**config.mk**
```make
export PLATFORM = ihp-sg13g2
export DESIGN_NAME = wb_imem_loader
export DESIGN_NICKNAME = d
export VERILOG_FILES = /design/src/rtl/wb_imem_loader.sv
export SDC_FILE = /design/constraint.sdc
export NUM_CORES = 1
export LEC_CHECK = 0
export ABC_CLOCK_PERIOD_IN_PS = 4300
export BUFFER_PORTS_ARGS = -buffer_cell sg13g2_buf_2
export CAP_MARGIN = 20
export CORE_ASPECT_RATIO = 0.75
export CORE_MARGIN = 25
export CORE_UTILIZATION = 45
export CTS_BUF_LIST = sg13g2_buf_8 sg13g2_buf_16
export CTS_CLUSTER_DIAMETER = 80
export DETAILED_ROUTE_END_ITERATION = 16
export GPL_TIMING_DRIVEN = 0
export MAX_ROUTING_LAYER = Metal4
export PLACE_DENSITY = 0.66
export SLEW_MARGIN = 20
export SYNTH_ARGS = -nofsm -noshare
export SYNTH_HDL_FRONTEND = slang
export SYNTH_SLANG_ARGS = --single-unit
```
**constraint.sdc**
```tcl
create_clock -name wb_clk_i -period 4.3 [get_ports wb_clk_i]
set_clock_uncertainty 0.1 [all_clocks]
set_input_delay 0.86 -clock wb_clk_i [delete_from_list [all_inputs] [get_ports wb_clk_i]]
set_output_delay 0.86 -clock wb_clk_i [all_outputs]
set_load 0.02 [all_outputs]
```
**src/rtl/wb_imem_loader.sv**
```systemverilog
// rtl/wb_imem_loader.sv - Wishbone initiator that packs a byte stream into the instruction SRAM
// and optionally verifies the image with a readback checksum.
module wb_imem_loader #(
    parameter int ADDR_W  = 8,
    parameter int TIMEOUT = 255,
    parameter bit VERIFY  = 1'b1
) (
    input  logic              wb_clk_i,
    input  logic              wb_rst_i,
    input  logic              start,
    input  logic [ADDR_W:0]   num_words,
    input  logic              s_valid,
    input  logic [7:0]        s_data,
    output logic              s_ready,
    output logic              wbm_cyc_o,
    output logic              wbm_stb_o,
    output logic              wbm_we_o,
    output logic [3:0]        wbm_sel_o,
    output logic [ADDR_W-1:0] wbm_adr_o,
    output logic [31:0]       wbm_dat_o,
    input  logic [31:0]       wbm_dat_i,
    input  logic              wbm_ack_i,
    output logic              busy,
    output logic              done,
    output logic              error,
    output logic [ADDR_W-1:0] err_addr
);
    localparam int TW = $clog2(TIMEOUT + 1);
    localparam logic [ADDR_W:0] ONE = (ADDR_W + 1)'(1);

    typedef enum logic [2:0] {
        S_IDLE    = 3'd0,
        S_COLLECT = 3'd1,
        S_WRITE   = 3'd2,
        S_READ    = 3'd3,
        S_DONE    = 3'd4,
        S_ERROR   = 3'd5
    } state_t;

    state_t            state_q, state_d;
    logic [ADDR_W:0]   num_q, num_d;
    logic [ADDR_W-1:0] adr_q, adr_d;
    logic [31:0]       word_q, word_d;
    logic [1:0]        idx_q, idx_d;
    logic [31:0]       wsum_q, wsum_d;
    logic [31:0]       rsum_q, rsum_d;
    logic [TW-1:0]     tmo_q, tmo_d;
    logic              stb_q, stb_d;
    logic              we_q, we_d;
    logic              s_ready_q, s_ready_d;
    logic              busy_q, busy_d;
    logic              done_q, done_d;
    logic              error_q, error_d;
    logic [ADDR_W-1:0] err_addr_q, err_addr_d;

    logic        last;
    logic        ack_ok;
    logic        tmo_hit;
    logic [31:0] rsum_next;

    always_comb begin
        state_d    = state_q;
        num_d      = num_q;
        adr_d      = adr_q;
        word_d     = word_q;
        idx_d      = idx_q;
        wsum_d     = wsum_q;
        rsum_d     = rsum_q;
        tmo_d      = tmo_q;
        stb_d      = stb_q;
        done_d     = done_q;
        error_d    = error_q;
        err_addr_d = err_addr_q;

        last      = ({1'b0, adr_q} == (num_q - ONE));
        ack_ok    = stb_q && wbm_ack_i;
        tmo_hit   = stb_q && !wbm_ack_i && (tmo_q == TW'(TIMEOUT - 1));
        rsum_next = rsum_q + wbm_dat_i;

        case (state_q)
            S_IDLE: begin
                if (start) begin
                    num_d      = num_words;
                    done_d     = 1'b0;
                    error_d    = 1'b0;
                    err_addr_d = '0;
                    adr_d      = '0;
                    wsum_d     = '0;
                    rsum_d     = '0;
                    idx_d      = '0;
                    if (num_words == '0) done_d = 1'b1;
                    else                 state_d = S_COLLECT;
                end
            end
            S_COLLECT: begin
                // Shift in from the top so byte k lands at [8k+7:8k] after four bytes.
                if (s_valid && s_ready_q) begin
                    word_d = {s_data, word_q[31:8]};
                    idx_d  = idx_q + 2'd1;
                    if (idx_q == 2'd3) begin
                        state_d = S_WRITE;
                        stb_d   = 1'b1;
                    end
                end
            end
            S_WRITE: begin
                if (ack_ok) begin
                    stb_d  = 1'b0;
                    wsum_d = wsum_q + word_q;
                    if (!last) begin
                        adr_d   = adr_q + ADDR_W'(1);
                        state_d = S_COLLECT;
                    end else if (VERIFY) begin
                        adr_d   = '0;
                        state_d = S_READ;
                    end else begin
                        state_d = S_DONE;
                        done_d  = 1'b1;
                    end
                end else if (tmo_hit) begin
                    stb_d      = 1'b0;
                    state_d    = S_ERROR;
                    error_d    = 1'b1;
                    err_addr_d = adr_q;
                end else begin
                    tmo_d = tmo_q + TW'(1);
                end
            end
            S_READ: begin
                // stb low here is the mandatory idle cycle between read transfers.
                if (!stb_q) begin
                    stb_d = 1'b1;
                end else if (ack_ok) begin
                    stb_d  = 1'b0;
                    rsum_d = rsum_next;
                    if (!last) begin
                        adr_d = adr_q + ADDR_W'(1);
                    end else if (rsum_next == wsum_q) begin
                        state_d = S_DONE;
                        done_d  = 1'b1;
                    end else begin
                        state_d    = S_ERROR;
                        error_d    = 1'b1;
                        err_addr_d = '0;
                    end
                end else if (tmo_hit) begin
                    stb_d      = 1'b0;
                    state_d    = S_ERROR;
                    error_d    = 1'b1;
                    err_addr_d = adr_q;
                end else begin
                    tmo_d = tmo_q + TW'(1);
                end
            end
            S_DONE:  state_d = S_IDLE;
            S_ERROR: state_d = S_IDLE;
            default: state_d = S_IDLE;
        endcase

        if (stb_d && !stb_q) tmo_d = '0;
        we_d      = stb_d && (state_d == S_WRITE);
        s_ready_d = (state_d == S_COLLECT);
        busy_d    = (state_d != S_IDLE);
    end

    always_ff @(posedge wb_clk_i or posedge wb_rst_i) begin
        if (wb_rst_i) begin
            state_q    <= S_IDLE;
            num_q      <= '0;
            adr_q      <= '0;
            word_q     <= '0;
            idx_q      <= '0;
            wsum_q     <= '0;
            rsum_q     <= '0;
            tmo_q      <= '0;
            stb_q      <= 1'b0;
            we_q       <= 1'b0;
            s_ready_q  <= 1'b0;
            busy_q     <= 1'b0;
            done_q     <= 1'b0;
            error_q    <= 1'b0;
            err_addr_q <= '0;
        end else begin
            state_q    <= state_d;
            num_q      <= num_d;
            adr_q      <= adr_d;
            word_q     <= word_d;
            idx_q      <= idx_d;
            wsum_q     <= wsum_d;
            rsum_q     <= rsum_d;
            tmo_q      <= tmo_d;
            stb_q      <= stb_d;
            we_q       <= we_d;
            s_ready_q  <= s_ready_d;
            busy_q     <= busy_d;
            done_q     <= done_d;
            error_q    <= error_d;
            err_addr_q <= err_addr_d;
        end
    end

    assign s_ready   = s_ready_q;
    assign wbm_cyc_o = stb_q;
    assign wbm_stb_o = stb_q;
    assign wbm_we_o  = we_q;
    assign wbm_sel_o = {4{stb_q}};
    assign wbm_adr_o = adr_q;
    assign wbm_dat_o = word_q;
    assign busy      = busy_q;
    assign done      = done_q;
    assign error     = error_q;
    assign err_addr  = err_addr_q;
endmodule

```
==> impl_metrics.json, run 1 <==
{
  "status": "complete, but fails checks",
  "failed_checks": "max-fanout violations",
  "worst_pin_slew_ns": 0.647,
  "rsz0062_at_grt": "false",
  "rr_worst_depth": 15,
  "synth_area_leaders": "dfrbpq_1 (35%), o21ai_1 (7.7%), xnor2_1 (7.2%), nand2_1 (5.2%), nor2_1 (5.0%)",
  "synth_flop_cell": "dfrbpq_1",
  "synthXorXnorAreaFrac_pct": 10.6,
  "core_area_mm2": 0.0426,
  "startpoint": "wbm_dat_i[7]",
  "start_util_pct": 45.9,
  "drc": 0,
  "tap_cells": 0,
  "synth_top_cell_by_area": "dfrbpq_1",
  "utilization_pct": 52.9,
  "cts_hold_buf": 0,
  "hold_viol": 0,
  "wire_per_inst_um": 29.6,
  "ys_ff_latch": 140,
  "antenna_left": 0,
  "cp-end-kind": "flip-flop",
  "ctsResizeCount": 0,
  "worstHoldStart": "err_addr[6]",
  "synth_comb_area_leader": "simple AND/OR/NAND/NOR gates",
  "gp_congestion": 0.620,
  "cts_max_path_buffers": 3,
  "fin_nets": 1716,
  "die-width_um": 291,
  "pin_count": 113,
  "yosys.area.top_type_share_pct": 35.0,
  "netlist_area_mm2": 0.0196,
  "antenna_cells": 0,
  "peakVddDrop_uv": 5140,
  "cts_buffers": 49,
  "dpl.hpwl_um": 39400,
  "cap_violations": 0,
  "drive_gt1_share_pct": 10.7,
  "grt_pass1_wl_um": 74800,
  "cts_tree": "done",
  "grt_overflow_total": 0,
  "worst-path-max-fanout": 8,
  "std_cell_rows": 47,
  "slew_headroom_pct": 74.2,
  "synth_compound_area_share_pct": 19.4,
  "syn_to_final_growth_pct": 15.2,
  "syn_nets": 1495,
  "die_area_mm2": 0.0671,
  "h-tree-depth": 5,
  "finalCritPeriodShare_pct": 90.1,
  "r2r_end": "err_addr[7]",
  "min_period_ns": 3.88,
  "antenna_found_initial": 0,
  "yosysWarnings": 1,
  "slew_viol_final": 0,
  "die_h_um": 231,
  "cts_root_buffer": "buf_8",
  "wl_um": 49500,
  "max_freq_mhz": 258,
  "clock_latency_ns": 0.38,
  "synth_cell_types": 33,
  "avgSynthCellArea_um2": 13.6,
  "p_total_uw": 7210,
  "synthSimpleGateAreaFrac_pct": 23.9,
  "viasPerCell": 6.43,
  "worstPathArrival_ns": 4.01,
  "reg2reg_from": "rsum_q[13]",
  "regArea_mm2": 0.00686,
  "syn_inst": 1441,
  "finalSetupViolations": 0,
  "drt_iter0_drc": 667,
  "drtPass1Iterations": 5,
  "required_ns": 4.43,
  "cts_sinks": 140,
  "reg2reg_setup_slack_ns": 0.82,
  "clk_pin_slew_ns": 0.02,
  "power.density_mw_per_mm2": 319,
  "drv_fanout": 1,
  "first_global_vias": 10800,
  "multi_input_area_mm2": 0.0112,
  "port_buffers": 98,
  "grt_max_degree": 17,
  "cts_setup_buffers": 0,
  "seq_area_frac_synth_pct": 35.0,
  "setup.worst_path.start_class": "input port",
  "synth.area.mux_share_pct": 3.43,
  "critical_path.endpoint": "err_addr[7]",
  "critPathKind": "in -> reg",
  "globalRouteTotalUtil_pct": 13.1,
  "nFillCells": 2508,
  "power.leakage_uw": 1.37,
  "hold_class": "reg -> reg",
  "num_vias": 10700
}
[per-stage QoR]
stage,hold slack [ns],setup TNS (ns),instance area [um2],worst slack [ns],std cells
finish,0.190,0,22600,0.425,1672
global route,0.207,0,22600,0.261,1672
CTS,0.191,0,22600,0.498,1672
detailed placement,0.185,0,21000,0.118,1611
global placement,0.182,-58.66,20500,-0.475,1539
floorplan,0.188,0,19600,0.743,1441
[critical path, stage by stage]
cell	delay, ns
buf_8	0.05
buf_1	0.19
a21oi_1	0.11
o21ai_1	0.10
buf_2	0.13
o21ai_1	0.08
and3_1	0.10
buf_1	0.12
nor4_1	0.43
nor4_1	0.20
a221oi_1	0.20
and4_1	0.19
and4_1	0.15
nand4_1	0.28
nor4_2	0.40
a21oi_2	0.29
o21ai_1	0.14
[layer usage]
metal	routed length [um]	vias to the layer above	part of all wire (%)	global-route usage [%]
Metal5	0	-	0	-
Metal4	1780	0	3.6	0.314
Metal3	24200	288	49	17.0
Metal2	23500	4989	47	21.2
Metal1	-	5467	-	-
[cell usage in the layout, fill, tap and decap left out, types with 46 or more instances in the layout]
| master | synthesis | routed |
|---|---|---|
| dfrbpq_1 | 140 | 140 |
| buf_2 | 18 | 116 |
| nor2_1 | 136 | 136 |
| inv_1 | 85 | 97 |
| xor2_1 | 46 | 46 |
| nor3_1 | 54 | 54 |
| a21oi_1 | 81 | 81 |
| xnor2_1 | 97 | 97 |
| a21o_1 | 46 | 46 |
| nand2_1 | 141 | 141 |
| buf_1 | 106 | 178 |
| o21ai_1 | 167 | 167 |
[state kept, by name, indices dropped and copies added (netlist names)]
signal     cells
state_q        3
error          1
wsum_q        32
wbm_dat_o     32
rsum_q        32
wbm_adr_o      8
num_q          9
tmo_q          8
err_addr       8
wbm_cyc_o      1
done           1
idx_q          2
busy           1
s_ready        1
wbm_we_o       1
[cell type report]
class	count	share of cell area, %
buffer	128	4.55
clock buffer	49	6.67
clock inverter	12	0.289
inverter	85	2.05
multi-input combinational	1088	49.8
sequential	140	30.4
timing repair buffer	170	6.26
[report_power, final]
| group | internal [uW] | switching [uW] |
|---|---|---|
| clock | 1110 | 527 |
| sequential | 2420 | 264 |
| combinational | 1150 | 1730 |
[Yosys cell counts (all sizes together), types with 21 or more instances]
cell type / n
a221oi: 29
inv: 85
and2: 25
dfrbpq: 140
nor2b: 22
nand2: 141
nor3: 56
mux2: 37
nor2: 136
a22oi: 45
xnor2: 97
nand3: 33
o21ai: 167
buf: 128
xor2: 46
a21oi: 83
or2: 21
a21o: 48
[worst min path at each step]
stage                        to  slack [ns]  cells past startpoint
floorplan              idx_q[1]        0.19                      2
global placement    err_addr[2]        0.18                      2
detailed placement  err_addr[6]        0.19                      2
CTS                 err_addr[6]        0.19                      2
global route        err_addr[3]        0.21                      2
finish              err_addr[6]        0.19                      2
[cells by family (layout without fill, tap and decap cells)]
logic type,after synthesis,count (layout)
AO/OA/AOI/OAI,372,372
XOR/XNOR,143,143
multiplexers,37,37
buffers and inverters,213,444
flip-flops,140,140
AND/OR/NAND/NOR,536,536
(Power assumes the default switching activity.)
==> run 2: changes to the inputs <==
--- a/config.mk
+++ b/config.mk
@@ -8,7 +8,7 @@
 export ABC_CLOCK_PERIOD_IN_PS = 4300
 export BUFFER_PORTS_ARGS = -buffer_cell sg13g2_buf_2
 export CAP_MARGIN = 20
-export CORE_ASPECT_RATIO = 0.75
+export CORE_ASPECT_RATIO = 0.5
 export CORE_MARGIN = 25
 export CORE_UTILIZATION = 45
 export CTS_BUF_LIST = sg13g2_buf_8 sg13g2_buf_16
==> impl_metrics.json, run 2 (same netlist as run 1, synthesis figures left out) <==
{
  "drtPass1Iterations": 5,
  "cts_hold_buf": 0,
  "cellInternalPower_uw": 5240,
  "start_util_pct": 46.3,
  "slew_headroom_pct": 73.5,
  "pre_cts_ws_ns": 0.140,
  "failed_checks": "max-fanout violations",
  "antenna_cells": 0,
  "layout_setup_ws_ns": 0.361,
  "grt_max_degree": 17,
  "slowest_stage": "nor4_2",
  "fin_nets": 1715,
  "stdcell_count": 1671,
  "power.leakage_uw": 1.33,
  "cts_setup_buffers": 0,
  "worstPathArrival_ns": 3.99,
  "die-width_um": 345,
  "num_vias": 10800,
  "layout_common_cells": "buf_1 (177), o21ai_1 (167), nand2_1 (141), dfrbpq_1 (140), nor2_1 (136)",
  "place_area_mm2": 0.0210,
  "final_common_cell": "buf_1",
  "h-tree-depth": 5,
  "finalCritPeriodShare_pct": 91.6,
  "max_freq_mhz": 254,
  "p_switching_uw": 2600,
  "cts_sinks": 140,
  "critPathKind": "in -> reg",
  "required_ns": 4.35,
  "cts_buffers": 49,
  "slew_viol_final": 0,
  "comb_power_share_pct": 36.9,
  "dpl.hpwl_um": 39000,
  "clockPowerShare_pct": 28.9,
  "wire_per_inst_um": 29.3,
  "grt_overflow_total": 0,
  "globalRouteTotalUtil_pct": 12.8,
  "antenna_left": 0,
  "drc": 0,
  "rsz0062_at_grt": "false",
  "p_sw_share_pct": 33.1,
  "cts_tree": "done",
  "drv_fanout": 1,
  "slowest_delay_ns": 0.42,
  "power.density_mw_per_mm2": 337,
  "gp_congestion": 0.585,
  "worst_pin_slew_ns": 0.664,
  "viasPerCell": 6.48,
  "clk_pin_slew_ns": 0.02,
  "pwr-share-seq_pct": 34.2,
  "cap_violations": 0,
  "peakVddDrop_uv": 4340,
  "first_global_vias": 10400,
  "postLayoutCellArea_mm2": 0.0233,
  "die_h_um": 198,
  "status": "complete, but fails checks",
  "cp_cell_sequence": "buf_8 -> buf_1 -> a21oi_1 -> o21ai_1 -> buf_2 -> or2_1 -> nor4_2 -> nor3_2 -> a21o_2 -> a221oi_1 -> mux2_1 -> o21ai_1 -> nand4_1 -> nor4_2 -> a21oi_2 -> o21ai_1",
  "core_area_mm2": 0.0423,
  "min_period_ns": 3.94,
  "finalSetupViolations": 0,
  "drive_gt1_share_pct": 10.7,
  "hold_viol": 0,
  "cp-end-kind": "flip-flop",
  "cp_top_family": "simple AND/OR/NAND/NOR gates",
  "syn_to_final_growth_pct": 18.9,
  "cts_root_buffer": "buf_16",
  "cts_max_path_buffers": 3,
  "pin_count": 113,
  "worst-path-max-fanout": 8,
  "wl_um": 48900,
  "path_buf_inv": 3,
  "ctsResizeCount": 0,
  "cpMostUsedCell": "o21ai_1",
  "port_buffers": 98,
  "grt_pass1_wl_um": 73200,
  "die_area_mm2": 0.0681,
  "std_cell_rows": 38,
  "clock_latency_ns": 0.30,
  "hold_class": "reg -> reg",
  "tap_cells": 0,
  "setup.worst_path.start_class": "input port",
  "drt_iter0_drc": 818,
  "dp_cells": 1610,
  "antenna_found_initial": 0
}
==> run 2: changes by cell type in the layout (fill, tap and decap cells not counted), sizes merged <==
cell	delta
buf	-1
==> run 2: final cells by class <==
class,instances,area [um2]
timing repair buffer,169,1400
multi-input combinational,1088,11200
inverter,85,463
fill,2365,19000
clock buffer,49,2220
sequential,140,6860
clock inverter,12,65.3
buffer,128,1030
==> run 2: layer usage <==
| metal | up-vias | global-route usage (%) | wire [um] |
|---|---|---|---|
| Metal5 | - | - | 0 |
| Metal4 | 0 | 0.219 | 2320 |
| Metal3 | 360 | 14.8 | 21400 |
| Metal1 | 5471 | - | - |
| Metal2 | 5002 | 22.8 | 25200 |
==> run 2: metrics by stage <==
step | utilization [%] | TNS [ns] | total power (uW) | hold WS (ns)
final | 55.1 | 0 | 7840 | 0.189
after global placement | 48.4 | -52.49 | 5410 | 0.183
after global routing | 55.1 | 0 | 8240 | 0.206
after floorplan | - | 0 | 4680 | 0.188
after CTS | 55.1 | 0 | 7820 | 0.193
after detailed placement | 49.7 | 0 | 5540 | 0.187
==> run 2: power groups by stage <==
stage                     clock [uW]  sequential (uW)  combinational (uW)
after global placement             0             2700                2720
after CTS                       2270             2680                2870
after floorplan                    0             2720                1960
final                           2260             2680                2890
after detailed placement           0             2690                2850
after global routing            2330             2720                3180
==> run 2: final timing paths <==
kind / from / end / slack (ns) / cells after the start
max: wbm_dat_i[7] / err_addr[0] / 0.36 / 16
min: err_addr[5] / err_addr[5] / 0.19 / 2
max reg2reg: rsum_q[7] / err_addr[0] / 0.72 / 16
min reg2reg: err_addr[5] / err_addr[5] / 0.19 / 2
max in group asynchronous: wb_rst_i / wbm_dat_o[14] / 2.18 / 6
min in group asynchronous: wb_rst_i / rsum_q[21] / 1.02 / 3
==> run 2: worst reg2reg max path, stage delays in order, from the launching register on <==
cell and delay [ns]:
dfrbpq_1 0.21, buf_8 0.10, buf_1 0.14, nand3_1 0.08, o21ai_1 0.07, buf_2 0.11, or2_1 0.13, nor4_2 0.37
nor3_2 0.22, a21o_2 0.21, a221oi_1 0.27, mux2_1 0.27, o21ai_1 0.12, nand4_1 0.17, nor4_2 0.42, a21oi_2 0.30
o21ai_1 0.16
